This run uses the ASAP7 PDK with modified .lib files. The gates' delay, capacitance and power values were changed, so the results differ from those of the original ASAP7. The other PDK files (.lef, .gds, wire RC) are unchanged.

$ cat config.mk
export PLATFORM = asap7
export DESIGN_NAME = wb_uart_tx_flat
export DESIGN_NICKNAME = d
export VERILOG_FILES = /design/src/rtl/wb_uart_pkg.sv /design/src/rtl/if_wb.sv /design/src/rtl/wb_uart_tx_sync_fifo.sv /design/src/rtl/wb_uart_tx.sv /design/src/flat_wrapper.sv
export SDC_FILE = /design/constraint.sdc
export NUM_CORES = 1
export LEC_CHECK = 0
export BUFFER_PORTS_ARGS = -buffer_cell BUFx2_ASAP7_75t_R
export CORE_MARGIN = 1.5
export CORE_UTILIZATION = 30
export CORNER = WC
export CTS_CLUSTER_DIAMETER = 8
export DETAILED_ROUTE_END_ITERATION = 16
export PLACE_DENSITY = 0.57
export SYNTH_ARGS = -nofsm -noshare
export SYNTH_HDL_FRONTEND = slang
export SYNTH_SLANG_ARGS = --single-unit
export TNS_END_PERCENT = 20
export WC_NLDM_LIB_FILES = /design/modified/asap7sc7p5t_AO_RVT_SS_nldm_211120.lib /design/modified/asap7sc7p5t_INVBUF_RVT_SS_nldm_220122.lib /design/modified/asap7sc7p5t_OA_RVT_SS_nldm_211120.lib /design/modified/asap7sc7p5t_SIMPLE_RVT_SS_nldm_211120.lib /design/modified/asap7sc7p5t_SEQ_RVT_SS_nldm_220123.lib
$ cat constraint.sdc
# times in ps, capacitances in fF
create_clock -name sys_clk_i -period 1060 [get_ports sys_clk_i]
set_clock_uncertainty 20 [all_clocks]
set_input_delay 53 -clock sys_clk_i [delete_from_list [all_inputs] [get_ports sys_clk_i]]
set_output_delay 53 -clock sys_clk_i [all_outputs]
set_load 1 [all_outputs]
$ cat src/rtl/wb_uart_pkg.sv
// Shared types and register-map constants for the Wishbone UART transmitter.
package wb_uart_pkg;

    typedef enum logic [2:0] {
        IDLE,
        START,
        DATA,
        PARITY,
        STOP
    } tx_state_e;

    localparam logic [1:0] ADR_DATA   = 2'd0;
    localparam logic [1:0] ADR_STATUS = 2'd1;
    localparam logic [1:0] ADR_DIV    = 2'd2;

    localparam int STAT_BUSY      = 0;
    localparam int STAT_FULL      = 1;
    localparam int STAT_EMPTY     = 2;
    localparam int STAT_OVF       = 3;
    localparam int STAT_PARITY    = 4;
    localparam int STAT_LEVEL_LSB = 8;

endpackage

$ cat src/rtl/if_wb.sv
// Wishbone classic bus bundle with 16-bit data; the responder decodes only adr[1:0].
interface if_wb;
    logic        cyc;
    logic        stb;
    logic        we;
    logic [15:0] adr;
    logic [15:0] dat_m;
    logic [15:0] dat_s;
    logic        ack;

    modport master (output cyc, stb, we, adr, dat_m, input dat_s, ack);
    modport slave  (input cyc, stb, we, adr, dat_m, output dat_s, ack);
endinterface

$ cat src/rtl/wb_uart_tx_sync_fifo.sv
// sync_fifo: first-word-fall-through FIFO with synchronous reset; DEPTH must be a power of 2.
module sync_fifo #(
    parameter int  WIDTH = 8,
    parameter int  DEPTH = 16,
    localparam int AW    = $clog2(DEPTH)
) (
    input  logic             clk,
    input  logic             rst,
    input  logic             push,
    input  logic [WIDTH-1:0] wdata,
    input  logic             pop,
    output logic [WIDTH-1:0] rdata,
    output logic             full,
    output logic             empty,
    output logic [AW:0]      level
);
    localparam logic [AW:0] FULL_LEVEL = (AW + 1)'(DEPTH);

    logic [WIDTH-1:0] mem [DEPTH];
    logic [AW-1:0]    wr_ptr;
    logic [AW-1:0]    rd_ptr;
    logic [AW:0]      count;
    logic             push_en;
    logic             pop_en;

    // A push into a full FIFO succeeds only when a pop frees the head slot in the same cycle.
    assign pop_en  = pop && (count != '0);
    assign push_en = push && ((count != FULL_LEVEL) || pop_en);

    // NOTE: storage is deliberately left out of reset; only pointers and count define validity.
    always_ff @(posedge clk) begin
        if (push_en) mem[wr_ptr] <= wdata;
    end

    always_ff @(posedge clk) begin
        if (rst) begin
            wr_ptr <= '0;
            rd_ptr <= '0;
            count  <= '0;
        end else begin
            if (push_en) wr_ptr <= wr_ptr + AW'(1);
            if (pop_en)  rd_ptr <= rd_ptr + AW'(1);
            case ({push_en, pop_en})
                2'b10:   count <= count + (AW + 1)'(1);
                2'b01:   count <= count - (AW + 1)'(1);
                default: count <= count;
            endcase
        end
    end

    assign rdata = mem[rd_ptr];
    assign full  = (count == FULL_LEVEL);
    assign empty = (count == '0);
    assign level = count;
endmodule

$ cat src/rtl/wb_uart_tx.sv
// wb_uart_tx: Wishbone slave that queues bytes and sends them 8N1, LSB first, at DIV+1 clocks/bit.
// Define WB_UART_TX_PARITY_EN to insert an even-parity bit between the data and stop bits.
module wb_uart_tx
    import wb_uart_pkg::*;
#(
    parameter int          FIFO_DEPTH  = 16,
    parameter logic [15:0] DEFAULT_DIV = 16'd867
) (
    input  logic sys_clk_i,
    input  logic sys_rst_i,
    if_wb.slave  wb,
    output logic tx_o,
    output logic irq_o
);
    localparam int LVL_W = $clog2(FIFO_DEPTH) + 1;

    logic [1:0]       reg_adr;
    logic             access;
    logic             wr_data;
    logic             ack;
    logic             overflow;
    logic [15:0]      dat_s;
    logic [15:0]      div;
    logic [15:0]      status;
    logic [15:0]      rdata;
    logic             unused_adr;

    logic [7:0]       fifo_rdata;
    logic             fifo_pop;
    logic             fifo_full;
    logic             fifo_empty;
    logic [LVL_W-1:0] fifo_level;

    tx_state_e        state;
    logic [7:0]       shift;
    logic [15:0]      bit_cnt;
    logic [15:0]      div_lat;
    logic [2:0]       bit_idx;
`ifdef WB_UART_TX_PARITY_EN
    logic             parity_bit;
`endif

    assign reg_adr    = wb.adr[1:0];
    assign unused_adr = ^wb.adr[15:2];
    assign access     = wb.cyc && wb.stb && !ack;
    assign wr_data    = access && wb.we && (reg_adr == ADR_DATA);
    assign wb.ack     = ack;
    assign wb.dat_s   = dat_s;

    // A new frame starts from IDLE or straight out of the last stop-bit clock, so frames run gapless.
    assign fifo_pop = !fifo_empty && ((state == IDLE) || ((state == STOP) && (bit_cnt == '0)));

    sync_fifo #(
        .WIDTH (8),
        .DEPTH (FIFO_DEPTH)
    ) u_fifo (
        .clk   (sys_clk_i),
        .rst   (sys_rst_i),
        .push  (wr_data),
        .wdata (wb.dat_m[7:0]),
        .pop   (fifo_pop),
        .rdata (fifo_rdata),
        .full  (fifo_full),
        .empty (fifo_empty),
        .level (fifo_level)
    );

    always_comb begin
        status                          = '0;
        status[STAT_BUSY]               = (state != IDLE);
        status[STAT_FULL]               = fifo_full;
        status[STAT_EMPTY]              = fifo_empty;
        status[STAT_OVF]                = overflow;
        status[STAT_LEVEL_LSB +: 8]     = 8'(fifo_level);
`ifdef WB_UART_TX_PARITY_EN
        status[STAT_PARITY]             = 1'b1;
`endif
        rdata = '0;
        case (reg_adr)
            ADR_STATUS: rdata = status;
            ADR_DIV:    rdata = div;
            default:    rdata = '0;
        endcase
    end

    always_ff @(posedge sys_clk_i) begin
        if (sys_rst_i) begin
            ack      <= 1'b0;
            dat_s    <= '0;
            div      <= DEFAULT_DIV;
            overflow <= 1'b0;
        end else begin
            ack   <= access;
            dat_s <= (access && !wb.we) ? rdata : '0;
            if (access && wb.we) begin
                case (reg_adr)
                    ADR_STATUS: if (wb.dat_m[STAT_OVF]) overflow <= 1'b0;
                    ADR_DIV:    div <= wb.dat_m;
                    default:    ;
                endcase
            end
            if (wr_data && fifo_full && !fifo_pop) overflow <= 1'b1;
        end
    end

    always_ff @(posedge sys_clk_i) begin
        if (sys_rst_i) begin
            state   <= IDLE;
            tx_o    <= 1'b1;
            irq_o   <= 1'b1;
            shift   <= '0;
            bit_cnt <= '0;
            div_lat <= '0;
            bit_idx <= '0;
`ifdef WB_UART_TX_PARITY_EN
            parity_bit <= 1'b0;
`endif
        end else begin
            irq_o <= fifo_empty && (state == IDLE);
            if (fifo_pop) begin
                state   <= START;
                tx_o    <= 1'b0;
                shift   <= fifo_rdata;
                bit_cnt <= div;
                div_lat <= div;
`ifdef WB_UART_TX_PARITY_EN
                parity_bit <= ^fifo_rdata;
`endif
            end else begin
                case (state)
                    START: begin
                        if (bit_cnt == '0) begin
                            state   <= DATA;
                            tx_o    <= shift[0];
                            bit_cnt <= div_lat;
                            bit_idx <= '0;
                        end else begin
                            bit_cnt <= bit_cnt - 16'd1;
                        end
                    end
                    DATA: begin
                        if (bit_cnt == '0) begin
                            bit_cnt <= div_lat;
                            if (bit_idx == 3'd7) begin
`ifdef WB_UART_TX_PARITY_EN
                                state <= PARITY;
                                tx_o  <= parity_bit;
`else
                                state <= STOP;
                                tx_o  <= 1'b1;
`endif
                            end else begin
                                bit_idx <= bit_idx + 3'd1;
                                shift   <= shift >> 1;
                                tx_o    <= shift[1];
                            end
                        end else begin
                            bit_cnt <= bit_cnt - 16'd1;
                        end
                    end
`ifdef WB_UART_TX_PARITY_EN
                    PARITY: begin
                        if (bit_cnt == '0) begin
                            state   <= STOP;
                            tx_o    <= 1'b1;
                            bit_cnt <= div_lat;
                        end else begin
                            bit_cnt <= bit_cnt - 16'd1;
                        end
                    end
`endif
                    STOP: begin
                        if (bit_cnt == '0) state <= IDLE;
                        else               bit_cnt <= bit_cnt - 16'd1;
                    end
                    IDLE:    tx_o  <= 1'b1;
                    default: state <= IDLE;
                endcase
            end
        end
    end
endmodule

$ cat src/flat_wrapper.sv
// flat-port wrapper written by rule: the top's interface ports become plain ports
module wb_uart_tx_flat import wb_uart_pkg::*;
#(
    parameter int          FIFO_DEPTH  = 16,
    parameter logic [15:0] DEFAULT_DIV = 16'd867
)
  (sys_clk_i, sys_rst_i, tx_o, irq_o, wb_cyc, wb_stb, wb_we, wb_adr, wb_dat_m, wb_dat_s, wb_ack);
  if_wb wb_i ();
  input  logic sys_clk_i;
  input  logic sys_rst_i;
  output logic tx_o;
  output logic irq_o;
  input wire logic [$bits(wb_i.cyc)-1:0] wb_cyc;
  input wire logic [$bits(wb_i.stb)-1:0] wb_stb;
  input wire logic [$bits(wb_i.we)-1:0] wb_we;
  input wire logic [$bits(wb_i.adr)-1:0] wb_adr;
  input wire logic [$bits(wb_i.dat_m)-1:0] wb_dat_m;
  output wire logic [$bits(wb_i.dat_s)-1:0] wb_dat_s;
  output wire logic [$bits(wb_i.ack)-1:0] wb_ack;
  assign wb_i.cyc = wb_cyc;
  assign wb_i.stb = wb_stb;
  assign wb_i.we = wb_we;
  assign wb_i.adr = wb_adr;
  assign wb_i.dat_m = wb_dat_m;
  assign wb_dat_s = wb_i.dat_s;
  assign wb_ack = wb_i.ack;
  wb_uart_tx #(.FIFO_DEPTH(FIFO_DEPTH), .DEFAULT_DIV(DEFAULT_DIV)) u_core (.sys_clk_i(sys_clk_i), .sys_rst_i(sys_rst_i), .wb(wb_i), .tx_o(tx_o), .irq_o(irq_o));
endmodule
$ cat asap7_excerpts/config.mk
# Some lines of asap7/config.mk
# The design's config.mk overrides what is set with ?=.
export DONT_USE_CELLS          = *x1p*_ASAP7* *xp*_ASAP7*
export DONT_USE_CELLS          += SDF* ICG*
export IO_PLACER_H             ?= M4
export IO_PLACER_V             ?= M5
export PLACE_DENSITY ?= 0.60
export MIN_ROUTING_LAYER       ?= M2
export MIN_CLK_ROUTING_LAYER   ?= M4
export MAX_ROUTING_LAYER       ?= M7
$ cat asap7_excerpts/tech.lef
# Some lines of asap7/lef/asap7_tech_1x_201209.lef
LAYER M1
  TYPE ROUTING ;
  DIRECTION VERTICAL ;
  PITCH 0.036 ;
  WIDTH 0.018 ;
END M1
LAYER M2
  TYPE ROUTING ;
  DIRECTION HORIZONTAL ;
  WIDTH 0.018 ;
  PITCH 0.045 0.036 ;
END M2
LAYER M3
  TYPE ROUTING ;
  DIRECTION VERTICAL ;
  PITCH 0.036 ;
  WIDTH 0.018 ;
END M3
LAYER M4
  TYPE ROUTING ;
  DIRECTION HORIZONTAL ;
  PITCH 0.048 ;
  WIDTH 0.024 ;
END M4
LAYER M5
  TYPE ROUTING ;
  DIRECTION VERTICAL ;
  PITCH 0.048 ;
  WIDTH 0.024 ;
END M5
LAYER M6
  TYPE ROUTING ;
  DIRECTION HORIZONTAL ;
  PITCH 0.064 ;
  WIDTH 0.032 ;
END M6
LAYER M7
  TYPE ROUTING ;
  DIRECTION VERTICAL ;
  PITCH 0.064 ;
  WIDTH 0.032 ;
  TYPE ROUTING ;
  DIRECTION VERTICAL ;
END M7
# Some lines of asap7/lef/asap7sc7p5t_28_R_1x_220121a.lef
SITE asap7sc7p5t
  CLASS CORE ;
  SIZE 0.054 BY 0.270 ;
END asap7sc7p5t
$ cat asap7_excerpts/setRC.tcl
# Some lines of asap7/setRC.tcl
# kohm/um and fF/um, for estimates until the routed wires are extracted.
set_layer_rc -layer M2 -resistance 4.62311E-02 -capacitance 1.84542E-01
set_layer_rc -layer M3 -resistance 3.63251E-02 -capacitance 1.53955E-01
set_layer_rc -layer M4 -resistance 2.03083E-02 -capacitance 1.89434E-01
set_layer_rc -layer M5 -resistance 1.93005E-02 -capacitance 1.71593E-01
set_layer_rc -layer M6 -resistance 1.18619E-02 -capacitance 1.76146E-01
set_layer_rc -layer M7 -resistance 1.25311E-02 -capacitance 1.47030E-01
set_wire_rc -signal -resistance 3.23151E-02 -capacitance 1.73323E-01
set_wire_rc -clock -resistance 5.13971E-02 -capacitance 1.44549E-01
$ cat asap7_excerpts/modified/cells.lib
/* Modified .lib (not the original ASAP7 values) */
/* An excerpt, not the whole library; the values are the modified ones that the flow read. Cells:
   for some kinds of gate, the type with the most total area after synthesis of the first run. Some
   cells of the worst setup path after layout of the first run are included. Some of that path's
   arcs have their delay table, with only the index points near the path's slews and loads. Of an
   arc's conditions, only those that set its delay on the path are kept. The other tables are
   samples, cut to their first index points. All files have the units and conditions of the first.
   Everything else is left out. */
/* /design/modified/asap7sc7p5t_AO_RVT_SS_nldm_211120.lib (modified) */
library (asap7sc7p5t_AO_RVT_SS_nldm_211120) {
  delay_model : table_lookup;
  capacitive_load_unit (1,ff);
  leakage_power_unit : "1pW";
  time_unit : "1ps";
  voltage_unit : "1V";
  nom_voltage : 0.63;
  lu_table_template (delay_template_7x7_x1) {
    variable_1 : input_net_transition;
    variable_2 : total_output_net_capacitance;
  }
  cell (AO21x1_ASAP7_75t_R) {
    area : 0.08748;
    leakage_power () {
      value : 1850.86;
    }
    pin (Y) {
      direction : output;
      function : "(A1 * A2) + (B)";
      max_capacitance : 46.08;
    }
    pin (A1) {
      direction : input;
      capacitance : 0.380734;
    }
    pin (A2) {
      direction : input;
      capacitance : 0.390906;
    }
    pin (B) {
      direction : input;
      capacitance : 0.391564;
    }
  }
  cell (AO22x1_ASAP7_75t_R) {
    area : 0.13122;
    pin (Y) {
      direction : output;
      function : "(A1 * A2) + (B1 * B2)";
      max_capacitance : 46.08;
      timing () {
        related_pin : "B1";
        timing_sense : positive_unate;
        timing_type : combinational;
        when : "(!A1 * A2 * B2)";
        cell_rise (delay_template_7x7_x1) {
          index_1 ("20, 40, 80");
          index_2 ("0.72, 1.44");
          values ( \
            "53.4728, 62.5067", \
            "61.1662, 70.2469", \
            "73.2626, 82.6274" \
          );
        }
      }
    }
    pin (A1) {
      direction : input;
      capacitance : 0.257087;
    }
    pin (A2) {
      direction : input;
      capacitance : 0.281702;
    }
    pin (B1) {
      direction : input;
      capacitance : 0.273659;
    }
    pin (B2) {
      direction : input;
      capacitance : 0.292582;
    }
  }
}
/* /design/modified/asap7sc7p5t_INVBUF_RVT_SS_nldm_220122.lib (modified) */
library (asap7sc7p5t_INVBUF_RVT_SS_nldm_211120) {
  lu_table_template (delay_template_7x7_x1) {
    variable_1 : input_net_transition;
    variable_2 : total_output_net_capacitance;
  }
  power_lut_template (power_template_7x7_x1) {
    variable_1 : input_transition_time;
    variable_2 : total_output_net_capacitance;
  }
  cell (BUFx2_ASAP7_75t_R) {
    area : 0.0729;
    leakage_power () {
      value : 3941.53;
    }
    pin (Y) {
      direction : output;
      function : "A";
      max_capacitance : 92.16;
      internal_power () {
        related_pin : "A";
        rise_power (power_template_7x7_x1) {
          index_1 ("5, 10");
          index_2 ("1.44, 2.88");
          values ( \
            "0.149258, 0.156056", \
            "0.147195, 0.153765" \
          );
        }
      }
    }
    pin (A) {
      direction : input;
      capacitance : 0.4052;
    }
  }
  cell (BUFx3_ASAP7_75t_R) {
    area : 0.08748;
    pin (Y) {
      direction : output;
      function : "A";
      max_capacitance : 92.16;
      timing () {
        related_pin : "A";
        timing_sense : positive_unate;
        timing_type : combinational;
        cell_rise (delay_template_7x7_x1) {
          index_1 ("20, 40, 80");
          index_2 ("2.88, 5.76, 11.52");
          values ( \
            "32.421, 39.4505, 52.7315", \
            "39.5069, 46.5048, 59.7764", \
            "49.8574, 57.0402, 70.4132" \
          );
        }
      }
    }
    pin (A) {
      direction : input;
      capacitance : 0.470166;
    }
  }
  cell (INVx1_ASAP7_75t_R) {
    area : 0.04374;
    leakage_power () {
      value : 1237.53;
    }
    pin (Y) {
      direction : output;
      function : "!A";
      max_capacitance : 46.08;
      timing () {
        related_pin : "A";
        timing_sense : negative_unate;
        timing_type : combinational;
        cell_rise (delay_template_7x7_x1) {
          index_1 ("40, 80");
          index_2 ("0.72, 1.44, 2.88, 5.76");
          values ( \
            "23.7979, 31.6549, 43.5488, 65.3092", \
            "31.5413, 42.4818, 58.9103, 83.2354" \
          );
        }
      }
    }
    pin (A) {
      direction : input;
      capacitance : 0.457225;
    }
  }
}
/* /design/modified/asap7sc7p5t_OA_RVT_SS_nldm_211120.lib (modified) */
library (asap7sc7p5t_OA_RVT_SS_nldm_211120) {
  lu_table_template (delay_template_7x7_x1) {
    variable_1 : input_net_transition;
    variable_2 : total_output_net_capacitance;
  }
  power_lut_template (power_template_7x7_x1) {
    variable_1 : input_transition_time;
    variable_2 : total_output_net_capacitance;
  }
  cell (OA21x2_ASAP7_75t_R) {
    area : 0.10206;
    leakage_power () {
      value : 4043;
    }
    pin (Y) {
      direction : output;
      function : "(A1 * B) + (A2 * B)";
      max_capacitance : 92.16;
      timing () {
        related_pin : "A1";
        timing_sense : positive_unate;
        timing_type : combinational;
        cell_rise (delay_template_7x7_x1) {
          index_1 ("5, 10");
          index_2 ("1.44, 2.88");
          values ( \
            "39.5585, 47.1593", \
            "41.5642, 49.1756" \
          );
        }
      }
      internal_power () {
        related_pin : "B";
        when : "(!A1 * A2)";
        rise_power (power_template_7x7_x1) {
          index_1 ("5, 10, 20");
          index_2 ("1.44, 2.88, 5.76");
          values ( \
            "0.169314, 0.176752, 0.183682", \
            "0.166945, 0.174121, 0.18117", \
            "0.162944, 0.169442, 0.176482" \
          );
        }
      }
    }
    pin (A1) {
      direction : input;
      capacitance : 0.338583;
    }
    pin (A2) {
      direction : input;
      capacitance : 0.35833;
    }
    pin (B) {
      direction : input;
      capacitance : 0.350861;
    }
  }
}
/* /design/modified/asap7sc7p5t_SIMPLE_RVT_SS_nldm_211120.lib (modified) */
library (asap7sc7p5t_SIMPLE_RVT_SS_nldm_211120) {
  lu_table_template (delay_template_7x7_x1) {
    variable_1 : input_net_transition;
    variable_2 : total_output_net_capacitance;
  }
  cell (AND2x2_ASAP7_75t_R) {
    area : 0.08748;
    leakage_power () {
      value : 5081.53;
    }
    pin (Y) {
      direction : output;
      function : "(A * B)";
      max_capacitance : 92.16;
    }
    pin (A) {
      direction : input;
      capacitance : 0.443021;
    }
    pin (B) {
      direction : input;
      capacitance : 0.485484;
    }
  }
  cell (AND4x1_ASAP7_75t_R) {
    area : 0.10206;
    pin (Y) {
      direction : output;
      function : "(A * B * C * D)";
      max_capacitance : 46.08;
      timing () {
        related_pin : "A";
        timing_sense : positive_unate;
        timing_type : combinational;
        cell_rise (delay_template_7x7_x1) {
          index_1 ("40, 80");
          index_2 ("0.72, 1.44");
          values ( \
            "67.7251, 76.7172", \
            "81.347, 90.6412" \
          );
        }
      }
    }
    pin (A) {
      direction : input;
      capacitance : 0.54753;
    }
    pin (B) {
      direction : input;
      capacitance : 0.505832;
    }
    pin (C) {
      direction : input;
      capacitance : 0.502236;
    }
    pin (D) {
      direction : input;
      capacitance : 0.521216;
    }
  }
  cell (FAx1_ASAP7_75t_R) {
    area : 0.20412;
    leakage_power () {
      value : 4713.47;
    }
    pin (CON) {
      direction : output;
      function : "(!A * !B) + (!A * !CI) + (!B * !CI)";
      max_capacitance : 46.08;
      timing () {
        related_pin : "A";
        timing_sense : negative_unate;
        timing_type : combinational;
        when : "(!B * CI)";
        cell_fall (delay_template_7x7_x1) {
          index_1 ("20, 40, 80");
          index_2 ("0.72, 1.44, 2.88");
          values ( \
            "40.8262, 51.2407, 71.8891", \
            "49.4925, 60.0551, 80.6641", \
            "62.5596, 75.0435, 97.7027" \
          );
        }
      }
    }
    pin (SN) {
      direction : output;
      function : "(A * B * !CI) + (A * !B * CI) + (!A * B * CI) + (!A * !B * !CI)";
      max_capacitance : 46.08;
    }
    pin (A) {
      direction : input;
      capacitance : 1.54691;
    }
    pin (B) {
      direction : input;
      capacitance : 1.69259;
    }
    pin (CI) {
      direction : input;
      capacitance : 1.28441;
    }
  }
  cell (NAND2x1_ASAP7_75t_R) {
    area : 0.08748;
    leakage_power () {
      value : 1172.88;
    }
    pin (Y) {
      direction : output;
      function : "(!A) + (!B)";
      max_capacitance : 46.08;
      timing () {
        related_pin : "A";
        timing_sense : negative_unate;
        timing_type : combinational;
        cell_rise (delay_template_7x7_x1) {
          index_1 ("5, 10");
          index_2 ("0.72, 1.44");
          values ( \
            "15.7, 20.6783", \
            "17.4246, 22.4456" \
          );
        }
      }
    }
    pin (A) {
      direction : input;
      capacitance : 0.712172;
    }
    pin (B) {
      direction : input;
      capacitance : 0.711822;
    }
  }
  cell (NOR2x1_ASAP7_75t_R) {
    area : 0.08748;
    leakage_power () {
      value : 1623.04;
    }
    pin (Y) {
      direction : output;
      function : "(!A * !B)";
      max_capacitance : 46.08;
      timing () {
        related_pin : "A";
        timing_sense : negative_unate;
        timing_type : combinational;
        cell_rise (delay_template_7x7_x1) {
          index_1 ("5, 10");
          index_2 ("0.72, 1.44, 2.88");
          values ( \
            "13.2475, 17.6651, 26.4038", \
            "14.798, 19.2483, 28.023" \
          );
        }
      }
    }
    pin (A) {
      direction : input;
      capacitance : 0.874391;
    }
    pin (B) {
      direction : input;
      capacitance : 0.888758;
    }
  }
  cell (OR2x2_ASAP7_75t_R) {
    area : 0.08748;
    leakage_power () {
      value : 3562.23;
    }
    pin (Y) {
      direction : output;
      function : "(A) + (B)";
      max_capacitance : 92.16;
      timing () {
        related_pin : "A";
        timing_sense : positive_unate;
        timing_type : combinational;
        cell_rise (delay_template_7x7_x1) {
          index_1 ("5, 10");
          index_2 ("1.44, 2.88, 5.76");
          values ( \
            "29.6853, 35.7235, 46.6523", \
            "31.8282, 37.8607, 48.8238" \
          );
        }
      }
    }
    pin (A) {
      direction : input;
      capacitance : 0.41627;
    }
    pin (B) {
      direction : input;
      capacitance : 0.428402;
    }
  }
  cell (XNOR2x2_ASAP7_75t_R) {
    area : 0.16038;
    leakage_power () {
      value : 4263.95;
    }
    pin (Y) {
      direction : output;
      function : "(A * B) + (!A * !B)";
      max_capacitance : 92.16;
      timing () {
        related_pin : "B";
        timing_sense : negative_unate;
        timing_type : combinational;
        when : "!A";
        cell_fall (delay_template_7x7_x1) {
          index_1 ("10, 20, 40");
          index_2 ("1.44, 2.88");
          values ( \
            "44.992, 49.76", \
            "47.5588, 52.3171", \
            "52.1606, 56.9267" \
          );
        }
      }
    }
    pin (A) {
      direction : input;
      capacitance : 0.839038;
    }
    pin (B) {
      direction : input;
      capacitance : 0.798676;
    }
  }
}
/* /design/modified/asap7sc7p5t_SEQ_RVT_SS_nldm_220123.lib (modified) */
library (asap7sc7p5t_SEQ_RVT_SS_nldm_220123) {
  lu_table_template (delay_template_7x7) {
    variable_1 : input_net_transition;
    variable_2 : total_output_net_capacitance;
  }
  power_lut_template (passive_power_template_7x1) {
    variable_1 : input_transition_time;
  }
  cell (DFFHQNx1_ASAP7_75t_R) {
    area : 0.2916;
    leakage_power () {
      value : 5950.17;
    }
    pin (QN) {
      direction : output;
      function : "IQN";
      max_capacitance : 46.08;
      timing () {
        related_pin : "CLK";
        timing_sense : non_unate;
        timing_type : rising_edge;
        cell_rise (delay_template_7x7) {
          index_1 ("10, 20, 40");
          index_2 ("1.44, 2.88, 5.76, 11.52");
          values ( \
            "71.2862, 82.6776, 101.885, 136.467", \
            "74.6307, 86.0178, 105.233, 139.808", \
            "80.8171, 92.2039, 111.416, 145.995" \
          );
        }
      }
    }
    pin (CLK) {
      direction : input;
      capacitance : 0.290315;
      internal_power () {
        when : "(!D * !QN)";
        fall_power (passive_power_template_7x1) {
          index_1 ("5, 10, 20");
          values ( \
            "0.636336, 0.633371, 0.627594" \
          );
        }
      }
    }
    pin (D) {
      direction : input;
      capacitance : 0.341072;
    }
    ff (IQN,IQNN) {
      clocked_on : "CLK";
      next_state : "!D";
    }
  }
}
Results with the modified .lib:
The excerpt's cells in the synthesized netlist of the first run --
Cells by type:
- DFFHQNx1 | count 227, total area 66.193 um^2
- BUFx2 | count 204, total area 14.872 um^2
- OA21x2 | count 128, total area 13.064 um^2
- NAND2x1 | count 146, total area 12.772 um^2
- AO21x1 | count 86, total area 7.523 um^2
- INVx1 | count 140, total area 6.124 um^2
- NOR2x1 | count 52, total area 4.549 um^2
- OR2x2 | count 49, total area 4.287 um^2
- AND2x2 | count 39, total area 3.412 um^2
- BUFx3 | count 26, total area 2.274 um^2
- AND4x1 | count 15, total area 1.531 um^2
- XNOR2x2 | count 9, total area 1.443 um^2
- FAx1 | count 2, total area 0.408 um^2
- AO22x1 | count 2, total area 0.262 um^2
- types not in the excerpt (25) | count 298, total area 35.167 um^2
- all cells | count 1423, total area 173.881 um^2

Cell delays on the worst setup path of the routed design of the first run --
Extracted parasitics: loads include the wires, and delays are computed at the effective capacitance, not at the whole load.
Launch: path kind reg2reg, launch clock arrival 118.2 ps
Arcs:
- DFFHQNx1 | timing arc CLK to QN, transitions rise to rise, input wire delay 0.0 ps, input slew 18.3 ps, load capacitance 3.78 fF, cell delay 91.3 ps, output arrival 209.4 ps
- AND4x1 | timing arc A to Y, transitions rise to rise, input wire delay 0.5 ps, input slew 66.1 ps, load capacitance 0.54 fF, cell delay 74.3 ps, output arrival 284.2 ps
- BUFx3 | timing arc A to Y, transitions rise to rise, input wire delay 0.0 ps, input slew 29.5 ps, load capacitance 8.09 fF, cell delay 47.6 ps, output arrival 331.8 ps
- AO31x2 | timing arc A2 to Y, transitions rise to rise, input wire delay 0.7 ps, input slew 48.7 ps, load capacitance 4.04 fF, cell delay 80.6 ps, output arrival 413.1 ps
- AND4x2 | timing arc A to Y, transitions rise to rise, input wire delay 0.5 ps, input slew 68.6 ps, load capacitance 4.79 fF, cell delay 112.7 ps, output arrival 526.3 ps
- FAx1 | timing arc A to CON, transitions rise to fall, input wire delay 0.6 ps, input slew 73.9 ps, load capacitance 1.13 fF, cell delay 67.5 ps, output arrival 594.4 ps
- INVx1 | timing arc A to Y, transitions fall to rise, input wire delay 0.1 ps, input slew 78.6 ps, load capacitance 2.40 fF, cell delay 52.9 ps, output arrival 647.4 ps
- FAx1 | timing arc B to CON, transitions rise to fall, input wire delay 0.2 ps, input slew 64.6 ps, load capacitance 1.00 fF, cell delay 70.1 ps, output arrival 717.7 ps
- INVx1 | timing arc A to Y, transitions fall to rise, input wire delay 0.1 ps, input slew 74.9 ps, load capacitance 0.66 fF, cell delay 29.6 ps, output arrival 747.4 ps
- AND3x1 | timing arc A to Y, transitions rise to rise, input wire delay 0.1 ps, input slew 35.2 ps, load capacitance 0.41 fF, cell delay 53.7 ps, output arrival 801.1 ps
- AO22x1 | timing arc B1 to Y, transitions rise to rise, input wire delay 0.0 ps, input slew 28.9 ps, load capacitance 0.91 fF, cell delay 59.2 ps, output arrival 860.4 ps
- XNOR2x2 | timing arc B to Y, transitions rise to fall, input wire delay 0.1 ps, input slew 38.6 ps, load capacitance 0.52 fF, cell delay 48.8 ps, output arrival 909.2 ps
- AND2x2 | timing arc B to Y, transitions fall to fall, input wire delay 0.0 ps, input slew 12.7 ps, load capacitance 0.45 fF, cell delay 39.0 ps, output arrival 948.2 ps
At the end point: arrival time 948.3 ps, data required time 1150.8 ps, path slack 202.5 ps

Results with the modified .lib:
==> results of run 1 <==
cells in the final DEF (no fill, tap or decap), drive strengths merged:
master / n
NOR2: 52
OA33: 1
AOI21: 10
INV: 145
AO31: 2
BUF: 93
AND2: 39
XNOR2: 9
AO32: 5
FA: 2
OR5: 6
OR3: 36
OR2: 49
CKINVDC: 1
AND3: 32
AO221: 8
AOI211: 4
AO21: 86
NAND3: 3
OA22: 2
OAI21: 19
AOI22: 1
AND5: 9
OAI22: 11
AO22: 2
DFFHQN: 227
XOR2: 9
MAJ: 1
OA21: 128
AND4: 22
OR4: 13
NAND2: 147
OA211: 95
cells by family (layout without fill, tap and decap cells):
| family | Yosys count | after routing |
|---|---|---|
| AND/OR/NAND/NOR | 408 | 408 |
| buffers and inverters | 393 | 239 |
| adder cells (fa/ha/maj) | 3 | 3 |
| AO/OA/AOI/OAI | 374 | 374 |
| flip-flops | 227 | 227 |
| XOR/XNOR | 18 | 18 |
timing repair:
item / CTS / global route
hold buffers: 14 / 0
resized for setup: 0 / 0
endpoints found under the hold margin: 8 / 0
setup buffers: 0 / 0
power by group through the flow:
stage	Clock (W)	Sequential [W]	Combinational (W)
floorplan	0	0.000357	0.000252
global placement	0	0.000366	0.000253
detailed placement	0	0.000366	0.000253
CTS	0.000153	0.000358	0.000255
global route	0.000159	0.000359	0.000267
finish	0.000151	0.000358	0.000254
area by class of cell:
cell class	instances	area (sq um)
clock buffers	22	5.380
multi-input cells	803	81.06
clock inverters	6	0.7582
repair buffers	71	5.468
well taps	176	5.132
inverters	140	6.138
fillers	2485	400.8
flip-flops and latches	227	66.22
per-stage QoR:
stage / area, sq um / setup WS, ps / utilization / hold slack [ps]
2_1_floorplan: 173.9 / 259.4 / - / 50.49
3_3_place_gp: 163.0 / 209.3 / 0.2855 / 54.82
3_5_place_dp: 163.0 / 209.5 / 0.2855 / 54.23
4_1_cts: 170.2 / 203.5 / 0.2980 / 2.960
5_1_grt: 170.2 / 170.9 / 0.2980 / 1.751
6_report: 170.2 / 202.5 / 0.2980 / 5.789
path summary, 6_finish.rpt:
| path | start | to | slack (ps) | cells after the start |
|---|---|---|---|---|
| max reg2reg | u_core.bit_cnt[0] | u_core.u_fifo.level[3] | 203 | 12 |
| max | u_core.bit_cnt[0] | u_core.u_fifo.level[3] | 203 | 12 |
| min | wb_dat_m[9] | u_core.div[9] | 6 | 3 |
| min reg2reg | u_core.overflow | u_core.wb.dat_s[3] | 55 | 1 |
registers in the layout, summed over array words and instances (netlist names), named ones only:
register / flops
u_core.overflow: 1
u_core.irq_o: 1
u_core.div_lat: 16
u_core.wb.dat_s: 16
u_core.state: 3
u_core.shift: 8
u_core.tx_o: 1
u_core.bit_idx: 3
u_core.bit_cnt: 16
u_core.u_fifo.wr_ptr: 4
u_core.div: 16
u_core.u_fifo.mem: 128
u_core.u_fifo.level: 5
u_core.wb.ack: 1
u_core.u_fifo.rd_ptr: 4
metal layers:
layer	part of all wire	GRT usage	up-vias
M1	-	-	4259
M2	0.45	0.1380	5975
M3	0.47	0.1045	407
M4	0.061	0.01137	58
M5	0.017	0.005766	0
M6	0	0	0
M7	0	0	-
tightest hold or removal path: cells and delay by family:
family / cells / cell delay [ps]
AND/OR/NAND/NOR: 1 / 27
AO/OA/AOI/OAI: 1 / 39
buffers and inverters: 1 / 20
==> summary.txt, run 1 <==
Synth
  – Synth cell types: 39
  – Post-synthesis simple-gate area fraction: 0.2141
  – Syn_nets: 1,462
  – Post-Synthesis Cells: 1,423
  – Synthesized area: 173.9 sq um
  – Primary FF master, synth: DFFHQNx1
  – Synth cell count leaders: DFFHQNx1 (227), BUFx2 (204), NAND2x1 (146)
  – Post-synthesis adder-cell area fraction: 0.003102
  – Top-count cell post-synth: DFFHQNx1
  – Main combinational cell family by area after synthesis: compound AO/OA/AOI/OAI gates
  – Register area share after synthesis: 0.3807
  – Post-synth top area share: 0.3807
  – XOR/XNOR share of the synthesized area: 0.01660
  – Top cells by area, synth: DFFHQNx1 (38%), BUFx2 (8.6%), OA21x2 (7.5%)
  – Register bit total from synthesis: 227
  – Post-synth top area cell: DFFHQNx1
  – Compound-gate portion of the synthesized area: 0.2324
  – Synth warn: 1
  – Mapped Avg Cell Area: 0.1222 sq um
  – Post-synth ARST share: 0

Worst setup path
  – Crit-path cells: AND4x1, BUFx3, AO31x2, AND4x2, FAx1, INVx1, FAx1, INVx1, AND3x1, AO22x1, XNOR2x2, AND2x2
  – Buf/Inv on CP: 3
  – Slowest CP cell: AND4x2
  – Worst Path Required: 1151 ps
  – Critical Path Source Type: register
  – Critical Path Fanout Max: 11
  – Critical path class: register to register
  – Worst stage delay on the critical path: 113 ps
  – Top delay family on crit path: simple AND/OR/NAND/NOR gates
  – Crit end category: register
  – WP data arrival: 948 ps

Clocking
  – Number of CTS-inserted buffers: 16
  – CTS root buffer: BUFx8
  – Clock Sinks: 227
  – TritonCTS clock tree: done
  – Clk buf depth: 3
  – Clock Latency Late Sink: 121 ps
  – Reg clk slew, reported paths: 19 ps
  – Depth of the CTS H-tree: 1

Cells and area
  – Non-Filler Instances: 1,445
  – Antenna diodes: 0
  – Nets: 1,298
  – P&R area growth vs syn: -2.138%
  – Share of cells above drive strength 1: 0.3522

Global route
  – Final global-route overflow total: 0
  – Gr usage total: 0.05369
  – Vias in the first global route: 9,494
  – Largest net degree at the start of global routing: 65
  – First-pass GRT wire length: 5168 um

Detailed routing
  – DR vias/cell: 7.404
  – Routed WL per cell: 2.350 um
  – DR pass1 iterations: 4
  – Number of vias in the routed layout: 10,699
  – Drt drc: 0
  – Wirelength, routed: 3396 um
  – Antenna viol nets, final: 0
  – Wl on M2: 1545 um
  – Routed wl M4: 208 um
  – M3 WL post-DR: 1583 um
  – 1st-iter DRT viols: 267

Floorplan
  – Total die area: 733.0 sq um
  – Core Region: 571.0 sq um
  – Die W: 27.07 um
  – FP Rows: 88
  – Top Ports: 56
  – Die height: 27.07 um
  – Initial Util: 0.3045

Power and ir drop
  – Maximum VDD drop: 1.351 mV
  – Reg power frac: 0.469
  – PnR Total Power: 0.0007628 W
  – Clock power frac: 0.198
  – Sw Pwr: 0.0001785 W
  – Combinational fraction of design power: 0.333
  – Pwr dens: 4483 mW/mm^2
  – Leakage: 3888 nW
  – Switching Share: 0.2340
  – Pint: 0.0005804 W

Timing
  – Hold Vio Cnt, Final: 0
  – Final period util: 0.8089
  – Fmax: 1.166 GHz
  – RSZ-0062 raised after global routing: false
  – Final worst path period need: 857.5 ps
  – Final setup fails: 0
  – Max Slew Vio Count: 0
  – Final setup TNS: 0 ps
  – Slew @ Worst Pin: 266.8 ps
  – Rel. slew slack: 0.1662

Flow run
  – Max-Cap Viols: 0

Placed design
  – GPL Wtd Cong: 0.5366
  – Number of port buffers: 41
  – DP Cell Count: 1,403
  – Detailed placer's ending HPWL: 2184 um

Run status
  – Status: finished clean

Hold path
  – Worst Hold Class: primary input to register
No activity file was read; power rests on OpenSTA's default activity.
==> run 2, diff against run 1 <==
==> constraint.sdc (replaced) <==
# times in ps, capacitances in fF
create_clock -name sys_clk_i -period 860 [get_ports sys_clk_i]
set_clock_uncertainty 20 [all_clocks]
set_input_delay 43 -clock sys_clk_i [delete_from_list [all_inputs] [get_ports sys_clk_i]]
set_output_delay 43 -clock sys_clk_i [all_outputs]
set_load 1 [all_outputs]
Results with the modified .lib:
==> run 2 against run 1 <==
Routed wire length increased by 3.7%; critical endpoint unchanged; worst setup slack got worse by 160 ps; sequential cell count unchanged; register-to-register slack got worse by 160 ps; sequential share of layout area decreased by 0.53 points; clock power increased by 28%; fmax increased by 5.0%; global-route usage increased by 0.23 points; combinational power increased by 28%; non-clock buffer count increased by 23; hold slack got worse by 1.1 ps; via count increased by 2.7%.
==> summary.txt, run 2 (same netlist as run 1, synthesis figures left out) <==
Clocking
  – Clk buf depth: 3
  – Clock Sinks: 227
  – CTS root buffer: BUFx8
  – Depth of the CTS H-tree: 1
  – Reg clk slew, reported paths: 20 ps
  – Clock Latency Late Sink: 121 ps
  – TritonCTS clock tree: done
  – Number of CTS-inserted buffers: 16

Detailed routing
  – Drt drc: 0
  – Wl on M2: 1542 um
  – M3 WL post-DR: 1673 um
  – Antenna viol nets, final: 0
  – Routed wl M4: 240 um
  – Number of vias in the routed layout: 10,987
  – Routed WL per cell: 2.399 um
  – DR vias/cell: 7.484
  – Wirelength, routed: 3521 um
  – 1st-iter DRT viols: 234
  – DR pass1 iterations: 4

Floorplan
  – FP Rows: 88
  – Die W: 27.07 um
  – Initial Util: 0.3045
  – Top Ports: 56
  – Total die area: 733.0 sq um
  – Core Region: 571.0 sq um
  – Die height: 27.07 um

Timing
  – RSZ-0062 raised after global routing: false
  – Rel. slew slack: 0.2363
  – PnR worst setup slack: 43.43 ps
  – Slew @ Worst Pin: 244.4 ps
  – Fmax: 1.225 GHz
  – Final worst path period need: 816.6 ps
  – Final setup TNS: 0 ps
  – Final setup fails: 0
  – Max Slew Vio Count: 0
  – Final period util: 0.9495
  – Hold Vio Cnt, Final: 0

Cells and area
  – Commonest non-fill, non-tap cells in the layout: DFFHQNx1 (226), NAND2x1 (146), INVx1 (139)
  – # fillers: 2,513
  – Share of cells above drive strength 1: 0.3638
  – Nets: 1,321
  – P&R area growth vs syn: -0.7798%
  – Util after Layout: 0.3022
  – Fin area: 172.5 sq um
  – Antenna diodes: 0
  – Commonest non-fill, non-tap cell in the layout: DFFHQNx1
  – Reg with most FFs: u_core.u_fifo.mem
  – Number of flip-flops in the largest register: 128

Run status
  – Status: finished clean

Placed design
  – Pre-CTS setup slack: 52.67 ps
  – Detailed placer's ending HPWL: 2260 um
  – Number of port buffers: 41
  – GPL Wtd Cong: 0.5348
  – Area post-placement: 163.6 sq um

Global route
  – Largest net degree at the start of global routing: 54
  – Gr usage total: 0.05600
  – First-pass GRT wire length: 5360 um
  – Final global-route overflow total: 0
  – Vias in the first global route: 9,828

Power and ir drop
  – Leakage: 3965 nW
  – Maximum VDD drop: 1.900 mV
  – Pwr dens: 5550 mW/mm^2
  – PnR Total Power: 0.0009574 W

Worst setup path
  – Buf/Inv on CP: 2
  – Crit-path cells: AND4x1, AO31x2, AND4x2, FAx1, INVx1, FAx1, INVx1, AND3x1, AO22x1, XNOR2x2, AND2x2
  – Critical Path Source Type: register
  – WP data arrival: 909 ps
  – Worst stage delay on the critical path: 110 ps
  – Worst Path Required: 952 ps
  – Slowest CP cell: AND4x2
  – Top delay family on crit path: simple AND/OR/NAND/NOR gates
  – Critical path class: register to register
  – Flop2flop setup slack: 43 ps
  – Crit end category: register
  – Critical Path Fanout Max: 6

Flow run
  – Max-Cap Viols: 0

Hold path
  – Worst Hold Class: primary input to register
## run 2: final timing paths
| kind | from | endpoint | cells past startpoint |
|---|---|---|---|
| worst max register to register | u_core.bit_cnt[0] | u_core.u_fifo.level[3] | 11 |
| worst max-delay path | u_core.bit_cnt[0] | u_core.u_fifo.level[3] | 11 |
| worst min-delay path | wb_dat_m[5] | u_core.u_fifo.mem[8][5] | 2 |
| worst min register to register | u_core.overflow | u_core.wb.dat_s[3] | 1 |
## run 2: final cells by class
| class | instances | area (sq um) | share of cell area |
|---|---|---|---|
| Multi-Input combinational cell | 803 | 81.06 | 0.4699 |
| Sequential cell | 227 | 66.22 | 0.3838 |
| Timing Repair Buffer | 94 | 7.290 | 0.04225 |
| Inverter | 140 | 6.138 | 0.03558 |
| Clock buffer | 23 | 5.759 | 0.03338 |
| Tap cell | 176 | 5.132 | 0.02975 |
| Clock inverter | 5 | 0.9185 | 0.005324 |
## run 2: report_power, final
group / switching, W / internal (W)
clock network: 0.0000719 / 0.000122
registers: 0.0000221 / 0.000414
logic: 0.000130 / 0.000194
total: 0.000224 / 0.000730
## run 2: per-layer routing
metal / track usage / share of wire / up-vias
M7: 0 / 0 / -
M6: 0 / 0 / 0
M5: 0.007071 / 0.018 / 0
M4: 0.01274 / 0.068 / 57
M3: 0.1111 / 0.48 / 471
M2: 0.1399 / 0.44 / 6154
M1: - / - / 4305
## run 2: repair_timing
item,CTS,global route
setup buffers,0,0
resized for setup,0,0
setup endpoints to repair,0,0
hold endpoints to repair,52,1
hold buffers,30,1
## run 2: per-stage QoR
step	cells	hold slack [ps]
final	1468	4.719
after global routing	1468	2.088
after CTS	1467	1.309
after detailed placement	1409	54.68
after global placement	1409	55.21
after floorplan	1423	40.49
